===== src/rtl/pin_check_multi.sv =====
// PIN-entry checker: gathers PIN_LEN digits on submit rising edges, compares them with
// PASSKEY, holds the verdict on LED outputs and locks out after MAX_TRIES straight failures.
module pin_check_multi #(
    parameter int                         DIGIT_W     = 2,
    parameter int                         PIN_LEN     = 4,
    parameter logic [DIGIT_W*PIN_LEN-1:0] PASSKEY     = 8'hA5,
    parameter int                         MAX_TRIES   = 3,
    parameter int                         HOLD_CYCLES = 25000000,
    parameter int                         LOCK_CYCLES = 250000000
) (
    input  logic                             clk,
    input  logic                             reset_n,
    input  logic [DIGIT_W-1:0]               digit,
    input  logic                             submit,
    input  logic                             clear,
    output logic                             waiting,
    output logic                             correct,
    output logic                             incorrect,
    output logic                             approved,
    output logic                             locked,
    output logic [$clog2(PIN_LEN+1)-1:0]     digit_count,
    output logic [$clog2(MAX_TRIES+1)-1:0]   tries_left,
    output logic                             bug
);

    localparam int W       = DIGIT_W * PIN_LEN;
    localparam int CNT_W   = $clog2(PIN_LEN + 1);
    localparam int TRY_W   = $clog2(MAX_TRIES + 1);
    localparam int TMR_MAX = (HOLD_CYCLES > LOCK_CYCLES) ? HOLD_CYCLES : LOCK_CYCLES;
    localparam int TMR_W   = $clog2(TMR_MAX + 1);

    localparam logic [TMR_W-1:0] HOLD_LD   = TMR_W'(HOLD_CYCLES - 1);
    localparam logic [TMR_W-1:0] LOCK_LD   = TMR_W'(LOCK_CYCLES - 1);
    localparam logic [CNT_W-1:0] LAST_IDX  = CNT_W'(PIN_LEN - 1);
    localparam logic [TRY_W-1:0] LAST_TRY  = TRY_W'(MAX_TRIES - 1);
    localparam logic [TRY_W-1:0] TRIES_MAX = TRY_W'(MAX_TRIES);

    localparam logic [2:0] S_IDLE   = 3'd0;
    localparam logic [2:0] S_ENTRY  = 3'd1;
    localparam logic [2:0] S_VERIFY = 3'd2;
    localparam logic [2:0] S_OK     = 3'd3;
    localparam logic [2:0] S_BAD    = 3'd4;
    localparam logic [2:0] S_LOCK   = 3'd5;

    logic [2:0]       state_q, state_d;
    logic [W-1:0]     pin_q, pin_d;
    logic [CNT_W-1:0] cnt_q, cnt_d;
    logic [TRY_W-1:0] fail_q, fail_d;
    logic [TMR_W-1:0] tmr_q, tmr_d;
    logic             submit_q;
    logic             bug_q, bug_d;
    logic             waiting_q, waiting_d;
    logic             correct_q, correct_d;
    logic             incorrect_q, incorrect_d;
    logic             approved_q, approved_d;
    logic             locked_q, locked_d;
    logic [TRY_W-1:0] tries_q, tries_d;

    logic             sub_rise;
    logic [W-1:0]     pin_shift;

    assign sub_rise = submit & ~submit_q;

    // A single-digit PIN has no older digits to keep, so the shift degenerates to a load.
    generate
        if (PIN_LEN == 1) begin : g_single
            assign pin_shift = digit;
        end else begin : g_multi
            assign pin_shift = {pin_q[W-DIGIT_W-1:0], digit};
        end
    endgenerate

    always_comb begin
        state_d    = state_q;
        pin_d      = pin_q;
        cnt_d      = cnt_q;
        fail_d     = fail_q;
        tmr_d      = tmr_q;
        bug_d      = bug_q;
        approved_d = 1'b0;

        case (state_q)
            S_IDLE: begin
                pin_d = '0;
                cnt_d = '0;
                if (!clear && sub_rise) begin
                    pin_d   = W'(digit);
                    cnt_d   = CNT_W'(1);
                    state_d = (PIN_LEN == 1) ? S_VERIFY : S_ENTRY;
                end
            end
            S_ENTRY: begin
                if (clear) begin
                    pin_d   = '0;
                    cnt_d   = '0;
                    state_d = S_IDLE;
                end else if (sub_rise) begin
                    pin_d = pin_shift;
                    cnt_d = cnt_q + CNT_W'(1);
                    if (cnt_q == LAST_IDX) begin
                        state_d = S_VERIFY;
                    end
                end
            end
            S_VERIFY: begin
                if (pin_q == PASSKEY) begin
                    fail_d     = '0;
                    tmr_d      = HOLD_LD;
                    approved_d = 1'b1;
                    state_d    = S_OK;
                end else if (fail_q == LAST_TRY) begin
                    fail_d  = TRIES_MAX;
                    tmr_d   = LOCK_LD;
                    state_d = S_LOCK;
                end else begin
                    fail_d  = fail_q + TRY_W'(1);
                    tmr_d   = HOLD_LD;
                    state_d = S_BAD;
                end
            end
            S_OK, S_BAD, S_LOCK: begin
                if (tmr_q == '0) begin
                    pin_d   = '0;
                    cnt_d   = '0;
                    state_d = S_IDLE;
                    if (state_q == S_LOCK) begin
                        fail_d = '0;
                    end
                end else begin
                    tmr_d = tmr_q - TMR_W'(1);
                end
            end
            default: begin
                bug_d   = 1'b1;
                pin_d   = '0;
                cnt_d   = '0;
                tmr_d   = '0;
                state_d = S_IDLE;
            end
        endcase

        // Outputs are decoded from the next state so they flip on the same edge as the FSM.
        waiting_d   = (state_d == S_IDLE) || (state_d == S_ENTRY);
        correct_d   = (state_d == S_OK);
        incorrect_d = (state_d == S_BAD) || (state_d == S_LOCK);
        locked_d    = (state_d == S_LOCK);
        tries_d     = TRIES_MAX - fail_d;
    end

    always_ff @(posedge clk or negedge reset_n) begin
        if (!reset_n) begin
            state_q     <= S_IDLE;
            pin_q       <= '0;
            cnt_q       <= '0;
            fail_q      <= '0;
            tmr_q       <= '0;
            submit_q    <= 1'b0;
            bug_q       <= 1'b0;
            waiting_q   <= 1'b1;
            correct_q   <= 1'b0;
            incorrect_q <= 1'b0;
            approved_q  <= 1'b0;
            locked_q    <= 1'b0;
            tries_q     <= TRIES_MAX;
        end else begin
            state_q     <= state_d;
            pin_q       <= pin_d;
            cnt_q       <= cnt_d;
            fail_q      <= fail_d;
            tmr_q       <= tmr_d;
            submit_q    <= submit;
            bug_q       <= bug_d;
            waiting_q   <= waiting_d;
            correct_q   <= correct_d;
            incorrect_q <= incorrect_d;
            approved_q  <= approved_d;
            locked_q    <= locked_d;
            tries_q     <= tries_d;
        end
    end

    assign waiting     = waiting_q;
    assign correct     = correct_q;
    assign incorrect   = incorrect_q;
    assign approved    = approved_q;
    assign locked      = locked_q;
    assign digit_count = cnt_q;
    assign tries_left  = tries_q;
    assign bug         = bug_q;

endmodule


===== config.mk =====
export PLATFORM = ihp-sg13g2
export DESIGN_NAME = pin_check_multi
export DESIGN_NICKNAME = d
export VERILOG_FILES = /design/src/rtl/pin_check_multi.sv
export SDC_FILE = /design/constraint.sdc
export NUM_CORES = 1
export LEC_CHECK = 0
export ABC_AREA = 1
export BUFFER_PORTS_ARGS = -buffer_cell sg13g2_buf_4
export CAP_MARGIN = 20
export CORE_MARGIN = 25
export CORE_UTILIZATION = 45
export CTS_CLUSTER_DIAMETER = 100
export DETAILED_ROUTE_END_ITERATION = 7
export GPL_TIMING_DRIVEN = 0
export PLACE_DENSITY = 0.64
export SLEW_MARGIN = 30
export SYNTH_ARGS = -nofsm -noshare
export SYNTH_HDL_FRONTEND = slang
export SYNTH_SLANG_ARGS = --single-unit

===== constraint.sdc =====
create_clock -name clk -period 4.4 [get_ports clk]
set_clock_uncertainty 0.05 [all_clocks]
set_input_delay 0.88 -clock clk [delete_from_list [all_inputs] [get_ports clk]]
set_output_delay 0.88 -clock clk [all_outputs]
set_load 0.01 [all_outputs]

== Word-level counts from Yosys, hierarchy flattened ==
Index checks and enable logic that the tools add are counted.
Widths: inputs -> output; s select.
Operators by class
  bitwise logic cells: 4
  $add $sub $neg: 4
  reduce and logical (&&, ||, !) cells: 12
  order comparisons: 0
  shift-type cells: 0
  muxes and demuxes: 29
  divide/modulo/power cells: 0
  $mul: 0
  eq/ne operators: 15
Operators with widths (number)
  $mux 28: 3
  $pmux 28 s3: 1
  $pmux 8 s4: 1
  $logic_not 28->1: 1
  $sub 28x1->28 const B: 1
  $mux 3: 9
  $mux 8: 3
  $pmux 3 s4: 2
  $eq 3x2->1 const B: 4
  $eq 3x3->1 const B: 4
  $mux 2: 5
  $eq 8x8->1 const B: 1
  $eq 3x1->1 const B: 2
  $logic_not 3->1: 2
  $reduce_or 6->1: 1
  $mux 1: 4
  $ne 2x2->1 const B: 2
  $pmux 2 s2: 1
  $add 3x1->3 const B: 1
  $ne 3x3->1 const B: 1
  $not 1->1: 3
  $reduce_and 3->1: 1
  $reduce_or 3->1: 1
  $add 2x1->2 const B: 1
  other kinds (8): 9
Storage, ports and cells
  logic and storage cells: 77
  output and inout bits: 11
  memories: 0
  latch bits: 0
  ROM bits: 0
  input port bits: 6
  register bits after elaboration: 53
  RAM bits: 0

== Logic depth before layout (Yosys ltp) ==
Gate-level depths: netlist (run 1).
  word-level depth: 7
  depth in mapped cells: 13
  mapped depth without buffers: 12

== Worst setup path before layout (run 1) ==
Ideal clock, no wire load.
  path type: input to register
  start: input port submit
  end: register locked_q (netlist: locked)
  library setup time: 0.125 ns
  buffers on the path: 0
  slack: 2.777 ns
  arrival: 1.447 ns
  stages on the path: 6
  cell sequence: nor2b_1 inv_1 nor4_1 nand2b_1 a221oi_1 a21oi_1
Between the ends
  cells in the longest elaborated chain, start to end: 5
RTL lines
  start: declaration: RTL line 14  | input logic submit,
  $and 1x1->1 *: RTL line 62  | assign sub_rise = submit & ~submit_q;
  $mux 3 / $logic_and 1x1->1 (equally long branches): RTL line 97, 86
  $mux 3, on equally long branches: RTL line 93, 86
  $pmux 3 s4 *: RTL line 82  | case (state_q)
  $eq 3x3->1 *: RTL line 146  | locked_d = (state_d == S_LOCK);
  net locked_d: RTL line 56  | logic locked_q, locked_d;
  end signal: assignment: RTL line 177  | locked_q <= locked_d;
  end: declaration: RTL line 56
Mark *: on every way through the listed nets, which the timed path passes. The rest lies on a longest branch.
A chain may end at the register's enable or synchronous reset.

== Worst setup path after layout (run 1) ==
  start: register tmr_q[0]
  end: register tmr_q[2]
Between the ends
  cells in the longest elaborated chain, start to end: 3
RTL lines
  start: declaration: RTL line 49  | logic [TMR_W-1:0] tmr_q, tmr_d;
  start signal: assignment: RTL line 170  | tmr_q <= tmr_d;
  $sub 28x1->28 / $logic_not 28->1 (equally long branches): RTL line 130, 122
  $mux 28 / $ne 2x2->1 (equally long branches)
  $pmux 28 s3 / $reduce_and 2->1 (equally long branches)
Several ways; a longest one is shown, not always the timed one. The select of a mux whose other input is x is not followed.

==> flow_metrics.tcl, run 1 <==
set metrics [dict create \
    vias 2502 \
    seqPwrFrac_pct 74.0 \
    slew_violations 0 \
    postCtsHoldBufs 0 \
    slew_headroom_pct 85.4 \
    io_pins 17 \
    routed_wl_mm 9.09 \
    cts_tree "built" \
    required_ns 4.45 \
    syn_nets 354 \
    grt_pass1_vias 2506 \
    initial_core_util_pct 46.7 \
    cts_resized 0 \
    first_pass_iters 4 \
    synth_top_area_cell "dfrbpq_1" \
    power.density_nw_per_um2 158 \
    die_y_um 155 \
    crit_path_start_kind "flop" \
    drive_gt1_share_pct 9.82 \
    clockRootBuffer "buf_4" \
    cts_sinks 52 \
    synth.distinct_cells 26 \
    drt-initial-drc-count 176 \
    synth_area_um2 4990 \
    cts_buffers 9 \
    cts.htree.levels 3 \
    tap_cells 0 \
    clk_latency_ns 0.23 \
    crit_path_end_kind "flop" \
    timing.setup.tns_ns 0 \
    overflow 0 \
    setup_viol 0 \
    dp_hpwl_mm 6.94 \
    synthCells 348 \
    ys_seq_elements 52 \
    power_leakage_uw 0.347 \
    hp-start "bug" \
    cp_max_fo 8 \
    grt_usage_pct 5.48 \
    dieArea_um2 24100 \
    ys.warnings.count 1 \
    rows 27 \
    drc_errors 0 \
    port_buffers 16 \
    critical_path_class "reg -> reg" \
    gp_congestion 0.468 \
    fin_crit_ns 2.06 \
    cp_slowest_cell "nand3_1" \
    synth_area_per_cell_um2 14.3 \
    p_clk_share_pct 21.2 \
    crit_family "simple AND/OR/NAND/NOR gates" \
    whs_ns 0.247 \
    grt_setup_unrepaired "false" \
    whs_path_depth 1 \
    die_w_um 155 \
    r2r_start "tmr_q[0]" \
    timing.rr.end "tmr_q[2]" \
    switchingPower_uw 136 \
    synthToLayoutAreaGrowth_pct 10.6 \
    viasPerCell 6.30 \
    ir_worst_vdd_uv 1610 \
    max_stage_delay_ns 0.24 \
    crit_path_cell_trace "nor2_2 > nand3_1 > nor3_2 > nand3_1 > buf_2 > nor3_2 > nand2_2 > inv_2 > a21oi_2 > buf_2 > buf_1 > o21ai_1" \
    core_area_um2 10700 \
    routedWlPerCell_um 22.9 \
    cts_setup_buffers 0 \
    yosysTopAreaCellShare_pct 51.1 \
    worstPathArrival_ns 2.11 \
    dpl.cell_count 384 \
    ff2ff_setup_slack_ns 2.34 \
    ys_seq_area_share_pct 51.1 \
    cts_buffer_depth 2 \
    status "finished clean" \
    nets 401 \
    combinationalPowerShare_pct 4.8 \
    switching_share_pct 15.6 \
    instances_no_fill 397 \
    cap_violations 0 \
    hold_violations 0 \
    grt_pass1_wl_mm 15.2 \
    drv_fanout 0 \
    internal_power_uw 735 \
    n_antenna_cell 0 \
    ys_top_cells_by_area "dfrbpq_1, nand2_1, o21ai_1" \
    path_clk_slew_ns 0.05 \
    holdPathEnd "bug" \
    power_uw 872 \
    path_buf_inv 4 \
    antenna_found_initial 0 \
    ant_nets 0 \
    tightest_slew_ns 0.367 \
    fmaxAchievable_mhz 485 \
    finalCritPeriodShare_pct 46.8 \
    reg2reg_depth 12 \
    hold_path.class "reg -> reg" \
    grt_max_degree 9 \
]
[worst max path at each step]
stage                        start        end  slack, ns  cells after the start
after detailed placement  tmr_q[0]   tmr_q[1]       2.37                     13
after global routing      tmr_q[0]   tmr_q[2]       2.12                     12
after floorplan             submit     locked       2.78                      6
final                     tmr_q[0]   tmr_q[2]       2.34                     12
after CTS                 tmr_q[0]   tmr_q[1]       2.34                     13
after global placement    tmr_q[0]  tmr_q[18]       2.51                     11
[flip-flops by register name, summed over array words and instances, names as in the netlist]
register and count:
pin_q 8, tmr_q 28, bug 1, locked 1
correct 1, tries_left 2, approved 1, fail_q 2
waiting 1, incorrect 1, submit_q 1, digit_count 3
state_q 2
[Yosys cell counts]
cell      instances
nand2b_1          3
buf_1             4
nor3_1            6
nand3b_1          1
buf_2             6
nor4_1            3
nand2_2           1
a21oi_1          37
inv_2             1
nor3_2            2
nand4_1           1
xor2_1            1
inv_1            42
xnor2_1           8
nor2_1           33
nor2_2            2
a21o_1            5
a221oi_1          1
nand2_1          75
dfrbpq_1         52
nand3_1          17
or2_1             1
buf_4             1
o21ai_1          39
a21oi_2           1
nor2b_1           5
[kinds of logic (layout without fill, tap and decap cells)]
logic type                count (synthesis)  count (layout)  synth area share [%]
and+or+nand+nor                         150             150                  24.0
xor gates and xnor gates                  9               9                  2.62
buffers and inverters                    54             103                  6.69
AOI/OAI and AO/OA                        83              83                  15.7
DFF                                      52              52                  51.1
[power by group through the flow]
stage                     sequential, uW  clock, uW  combinational, uW
after floorplan                      654          0               24.2
after global placement               654          0               39.1
after detailed placement             655          0               42.1
after CTS                            645        190               42.3
after global routing                 644        210               47.6
final                                645        185               42.1
[metal layers]
metal | vias up | global-route usage, % | wire, um
Metal5 | - | 0 | 0
Metal4 | 0 | 0.0760 | 388
Metal3 | 69 | 8.87 | 4260
Metal2 | 1172 | 13.5 | 4440
Metal1 | 1261 | - | -
[per-stage QoR]
| stage | util (%) | cell area (um^2) | setup WS (ns) |
|---|---|---|---|
| final | 51.7 | 5520 | 2.34 |
| after detailed placement | 50.3 | 5370 | 2.37 |
| after global routing | 51.7 | 5520 | 2.12 |
| after CTS | 51.7 | 5520 | 2.34 |
| after floorplan | - | 4990 | 2.78 |
| after global placement | 48.9 | 5220 | 2.51 |
[placed cells by master, fill, tap and decap left out]
cell,count
a21o_1,5
a21oi_1,37
a21oi_2,1
a221oi_1,1
buf_1,24
buf_2,6
buf_4,26
dfrbpq_1,52
inv_1,46
inv_2,1
nand2_1,75
nand2_2,1
nand2b_1,3
nand3_1,17
nand3b_1,1
nand4_1,1
nor2_1,33
nor2_2,2
nor2b_1,5
nor3_1,6
nor3_2,2
nor4_1,3
o21ai_1,39
or2_1,1
xnor2_1,8
xor2_1,1
[layout make-up]
type | instances | area [um^2]
Buffer | 11 | 98.0
Fill cell | 610 | 5160
Multi-Input combinational cell | 242 | 2110
Inverter | 43 | 236
Clock inverter | 4 | 21.8
Sequential cell | 52 | 2550
Clock buffer | 9 | 131
Timing Repair Buffer | 36 | 377
(Power assumes the default switching activity.)
==> inputs of run 2 (changes only) <==
- clock period: 4.4 -> 2.1 ns (I/O delays scaled with it)
==> flow_metrics.tcl, run 2 (synthesis gave the netlist of run 1 again) <==
set metrics [dict create \
    grt_usage_pct 5.48 \
    n_antenna_cell 0 \
    drive_gt1_share_pct 11.1 \
    cts.htree.levels 3 \
    rows 27 \
    r2r_start "tmr_q[0]" \
    overflow 0 \
    drv_fanout 0 \
    hold_violations 0 \
    vias 2523 \
    initial_core_util_pct 46.7 \
    power_uw 1830 \
    grt_max_degree 9 \
    clk_latency_ns 0.24 \
    fin_crit_ns 1.92 \
    whs_path_depth 1 \
    routed_wl_mm 9.30 \
    required_ns 2.17 \
    critical_path_class "reg -> reg" \
    clockRootBuffer "buf_4" \
    drc_errors 0 \
    worstPathArrival_ns 1.99 \
    die_w_um 155 \
    power_leakage_uw 0.344 \
    slew_headroom_pct 85.1 \
    finalCritPeriodShare_pct 91.4 \
    io_pins 17 \
    status "finished clean" \
    nets 408 \
    reg2reg_depth 14 \
    slew_violations 0 \
    final_cell_mix "nand2_1, dfrbpq_1, inv_1" \
    core_area_um2 10700 \
    hp-start "submit" \
    antenna_found_initial 0 \
    cap_violations 0 \
    path_clk_slew_ns 0.05 \
    tightest_slew_ns 0.375 \
    die_y_um 155 \
    crit_path_start_kind "flop" \
    setup_viol 0 \
    grt_pass1_wl_mm 15.2 \
    cp_max_fo 8 \
    timing.rr.end "tmr_q[12]" \
    gp_congestion 0.468 \
    largest_reg_flops 28 \
    top_register "tmr_q" \
    cts_buffers 9 \
    routedWlPerCell_um 23.0 \
    grt_pass1_vias 2506 \
    cts_tree "built" \
    ant_nets 0 \
    synthToLayoutAreaGrowth_pct 12.0 \
    cts_sinks 52 \
    crit_path_end_kind "flop" \
    hold_path.class "in -> reg" \
    ir_worst_vdd_uv 3370 \
    drt-initial-drc-count 164 \
    dp_hpwl_mm 6.94 \
    first_pass_iters 4 \
    tap_cells 0 \
    port_buffers 16 \
    final_common_cell "nand2_1" \
    dieArea_um2 24100 \
    fin_util_pct 52.3 \
    cts_buffer_depth 2 \
    viasPerCell 6.25 \
    postCtsHoldBufs 0 \
    power.density_nw_per_um2 328 \
    ff2ff_setup_slack_ns 0.18 \
    holdPathEnd "submit_q" \
    fmaxAchievable_mhz 521 \
]
==> run 2: area by class of cell <==
class	count	area [um^2]
repair buffers	43	443
flip-flops and latches	52	2550
plain buffers	11	98.0
inverters	43	236
multi-input cells	242	2110
clock buffers	9	131
clock inverters	4	21.8
fillers	607	5090
==> run 2: timing repair <==
| item | in CTS | in global routing |
|---|---|---|
| setup buffers | 0 | 7 |
| gates resized for setup | 0 | 5 |
| endpoints found under the setup margin | 0 | 32 |
==> run 2: routing by layer <==
metal,up-vias,wire length [um],track usage (%)
Metal5,-,26,0
Metal4,3,359,0.0760
Metal3,68,4220,8.87
Metal2,1176,4700,13.5
Metal1,1276,-,-
==> run 2: worst max-delay path by stage <==
stage	slack [ns]	cells after the start	endpoint	startpoint
6_report	0.18	14	tmr_q[12]	tmr_q[0]
2_1_floorplan	0.55	11	digit_count[0]	tmr_q[0]
4_1_cts	0.04	13	tmr_q[1]	tmr_q[0]
5_1_grt	-0.009	14	tmr_q[12]	tmr_q[0]
3_5_place_dp	0.07	13	tmr_q[1]	tmr_q[0]
3_3_place_gp	0.21	11	tmr_q[18]	tmr_q[0]
==> run 2: worst max-delay path, cell delays in order (launching register included) <==
cell,delay [ns]
dfrbpq_1,0.22
nor2_2,0.10
nand3_1,0.10
buf_4,0.10
nor3_2,0.15
nand3_1,0.10
buf_2,0.14
nor3_2,0.12
nand2_2,0.11
inv_2,0.06
a21oi_2,0.11
buf_2,0.12
buf_1,0.17
o21ai_1,0.09
o21ai_1,0.07
==> run 2: metrics by stage <==
stage / setup slack [ns] / hold WS (ns) / cells / area (um^2) / setup TNS (ns)
floorplan: 0.554 / 0.218 / 348 / 4990 / 0
global placement: 0.215 / 0.227 / 364 / 5220 / 0
detailed placement: 0.0689 / 0.234 / 384 / 5370 / 0
CTS: 0.0398 / 0.210 / 397 / 5520 / 0
global route: -0.00929 / 0.195 / 404 / 5590 / -0.00929
finish: 0.180 / 0.223 / 404 / 5590 / 0
==> run 2: report_power, final <==
part,switching (uW),internal (uW)
clock network,225,164
registers,6.30,1340
logic,57.3,33.0
==> inputs of run 3 (changes only) <==
- GPL_TIMING_DRIVEN: 0 -> not set
==> flow_metrics.tcl, run 3 (synthesis gave the netlist of run 1 again) <==
set metrics [dict create \
    status "finished clean" \
    synthToLayoutAreaGrowth_pct 9.42 \
    n_antenna_cell 0 \
    nets 395 \
    crit_path_cell_trace "nor2_2 > nand3_1 > nor3_2 > nand3_1 > nor3_2 > nand2_2 > inv_2 > o21ai_1 > buf_1 > o21ai_1" \
    switchingPower_uw 279 \
    slew_headroom_pct 86.3 \
    ir_worst_vdd_uv 3980 \
    timing.setup.tns_ns 0 \
    clk_latency_ns 0.24 \
    antenna_found_initial 0 \
    fin_util_pct 51.1 \
    power_leakage_uw 0.348 \
    place_ws_ns 0.269 \
    grt_usage_pct 4.92 \
    place_area_um2 5310 \
    initial_core_util_pct 46.7 \
    core_area_um2 10700 \
    first_pass_iters 4 \
    ff2ff_setup_slack_ns 0.25 \
    clockRootBuffer "buf_4" \
    largest_reg_flops 28 \
    routed_wl_mm 8.26 \
    worstPathArrival_ns 1.90 \
    grt_max_degree 9 \
    die_w_um 155 \
    design_area_um2 5460 \
    drc_errors 0 \
    postLayoutSetupSlackWorst_ns 0.250 \
    tap_cells 0 \
    grt_pass1_vias 2333 \
    path_clk_slew_ns 0.05 \
    seqPwrFrac_pct 74.3 \
    p_clk_share_pct 21.0 \
    cts_tree "built" \
    tightest_slew_ns 0.343 \
    final_cell_mix "nand2_1, dfrbpq_1, inv_1" \
    hp-start "submit" \
    whs_path_depth 1 \
    grt_setup_unrepaired "false" \
    timing.rr.end "digit_count[0]" \
    cap_violations 0 \
    grt_pass1_wl_mm 13.6 \
    drive_gt1_share_pct 8.44 \
    cts.htree.levels 3 \
    vias 2357 \
    finalCritPeriodShare_pct 88.1 \
    final_common_cell "nand2_1" \
    hold_path.class "in -> reg" \
    rows 27 \
    hold_violations 0 \
    required_ns 2.15 \
    ant_nets 0 \
    reg2reg_depth 10 \
    cts_buffers 9 \
    cts_setup_buffers 0 \
    die_y_um 155 \
    cts_buffer_depth 2 \
    routedWlPerCell_um 21.1 \
    top_register "tmr_q" \
    cts_sinks 52 \
    crit_path_start_kind "flop" \
    whs_ns 0.223 \
    fin_crit_ns 1.85 \
    internal_power_uw 1540 \
    power.density_nw_per_um2 333 \
    drv_fanout 0 \
    switching_share_pct 15.3 \
    crit_path_end_kind "flop" \
    cp_slowest_cell "nand3_1" \
    viasPerCell 6.03 \
    r2r_start "tmr_q[0]" \
    port_buffers 16 \
    holdPathEnd "submit_q" \
    io_pins 17 \
    drt-initial-drc-count 137 \
    combinationalPowerShare_pct 4.7 \
    cts_resized 0 \
    dieArea_um2 24100 \
    gp_congestion 0.468 \
    setup_viol 0 \
    slew_violations 0 \
    overflow 0 \
    postCtsHoldBufs 0 \
    cp_max_fo 8 \
    crit_start "tmr_q[0]" \
    max_stage_delay_ns 0.23 \
    fmaxAchievable_mhz 541 \
    dp_hpwl_mm 6.32 \
    critical_path_class "reg -> reg" \
]
==> run 3: power by group through the flow <==
stage | clock (uW) | sequential, uW | combinational (uW)
after detailed placement | 0 | 1370 | 85.8
after CTS | 393 | 1350 | 86.3
after floorplan | 0 | 1370 | 50.6
after global placement | 0 | 1370 | 83.9
after global routing | 429 | 1350 | 96.5
final | 381 | 1350 | 85.8
==> run 3: worst max path at each step <==
| stage | endpoint | depth (start not counted) |
|---|---|---|
| floorplan | digit_count[0] | 11 |
| global placement | tmr_q[6] | 12 |
| detailed placement | tmr_q[9] | 12 |
| CTS | digit_count[0] | 10 |
| global route | tmr_q[22] | 12 |
| finish | digit_count[0] | 10 |
==> run 3: routing by layer <==
layer   wire (um)  GRT usage (%)  part of all wire, %
Metal3       3780           8.02                   46
Metal4        216         0.0570                  2.6
Metal5          6              0                0.073
Metal2       4250           12.1                   51
==> run 3: metrics by stage <==
step	total power, uW	std cells
floorplan	1420	348
global placement	1460	378
detailed placement	1460	378
CTS	1830	391
global route	1880	391
finish	1820	391
==> run 3: cell type report <==
type,count,area (um^2)
Multi-Input combinational cell,242,2110
Inverter,43,236
Fill cell,629,5220
Timing Repair Buffer,41,415
Clock buffer,9,131
Sequential cell,52,2550
Clock inverter,4,21.8
==> run 3: worst max-delay path, delay by kind of cell, from the launching register on <==
family	cells	cell delay, ns
and+or+nand+nor	6	0.93
buffers and inverters	2	0.25
AOI/OAI and AO/OA	2	0.27
DFF	1	0.21
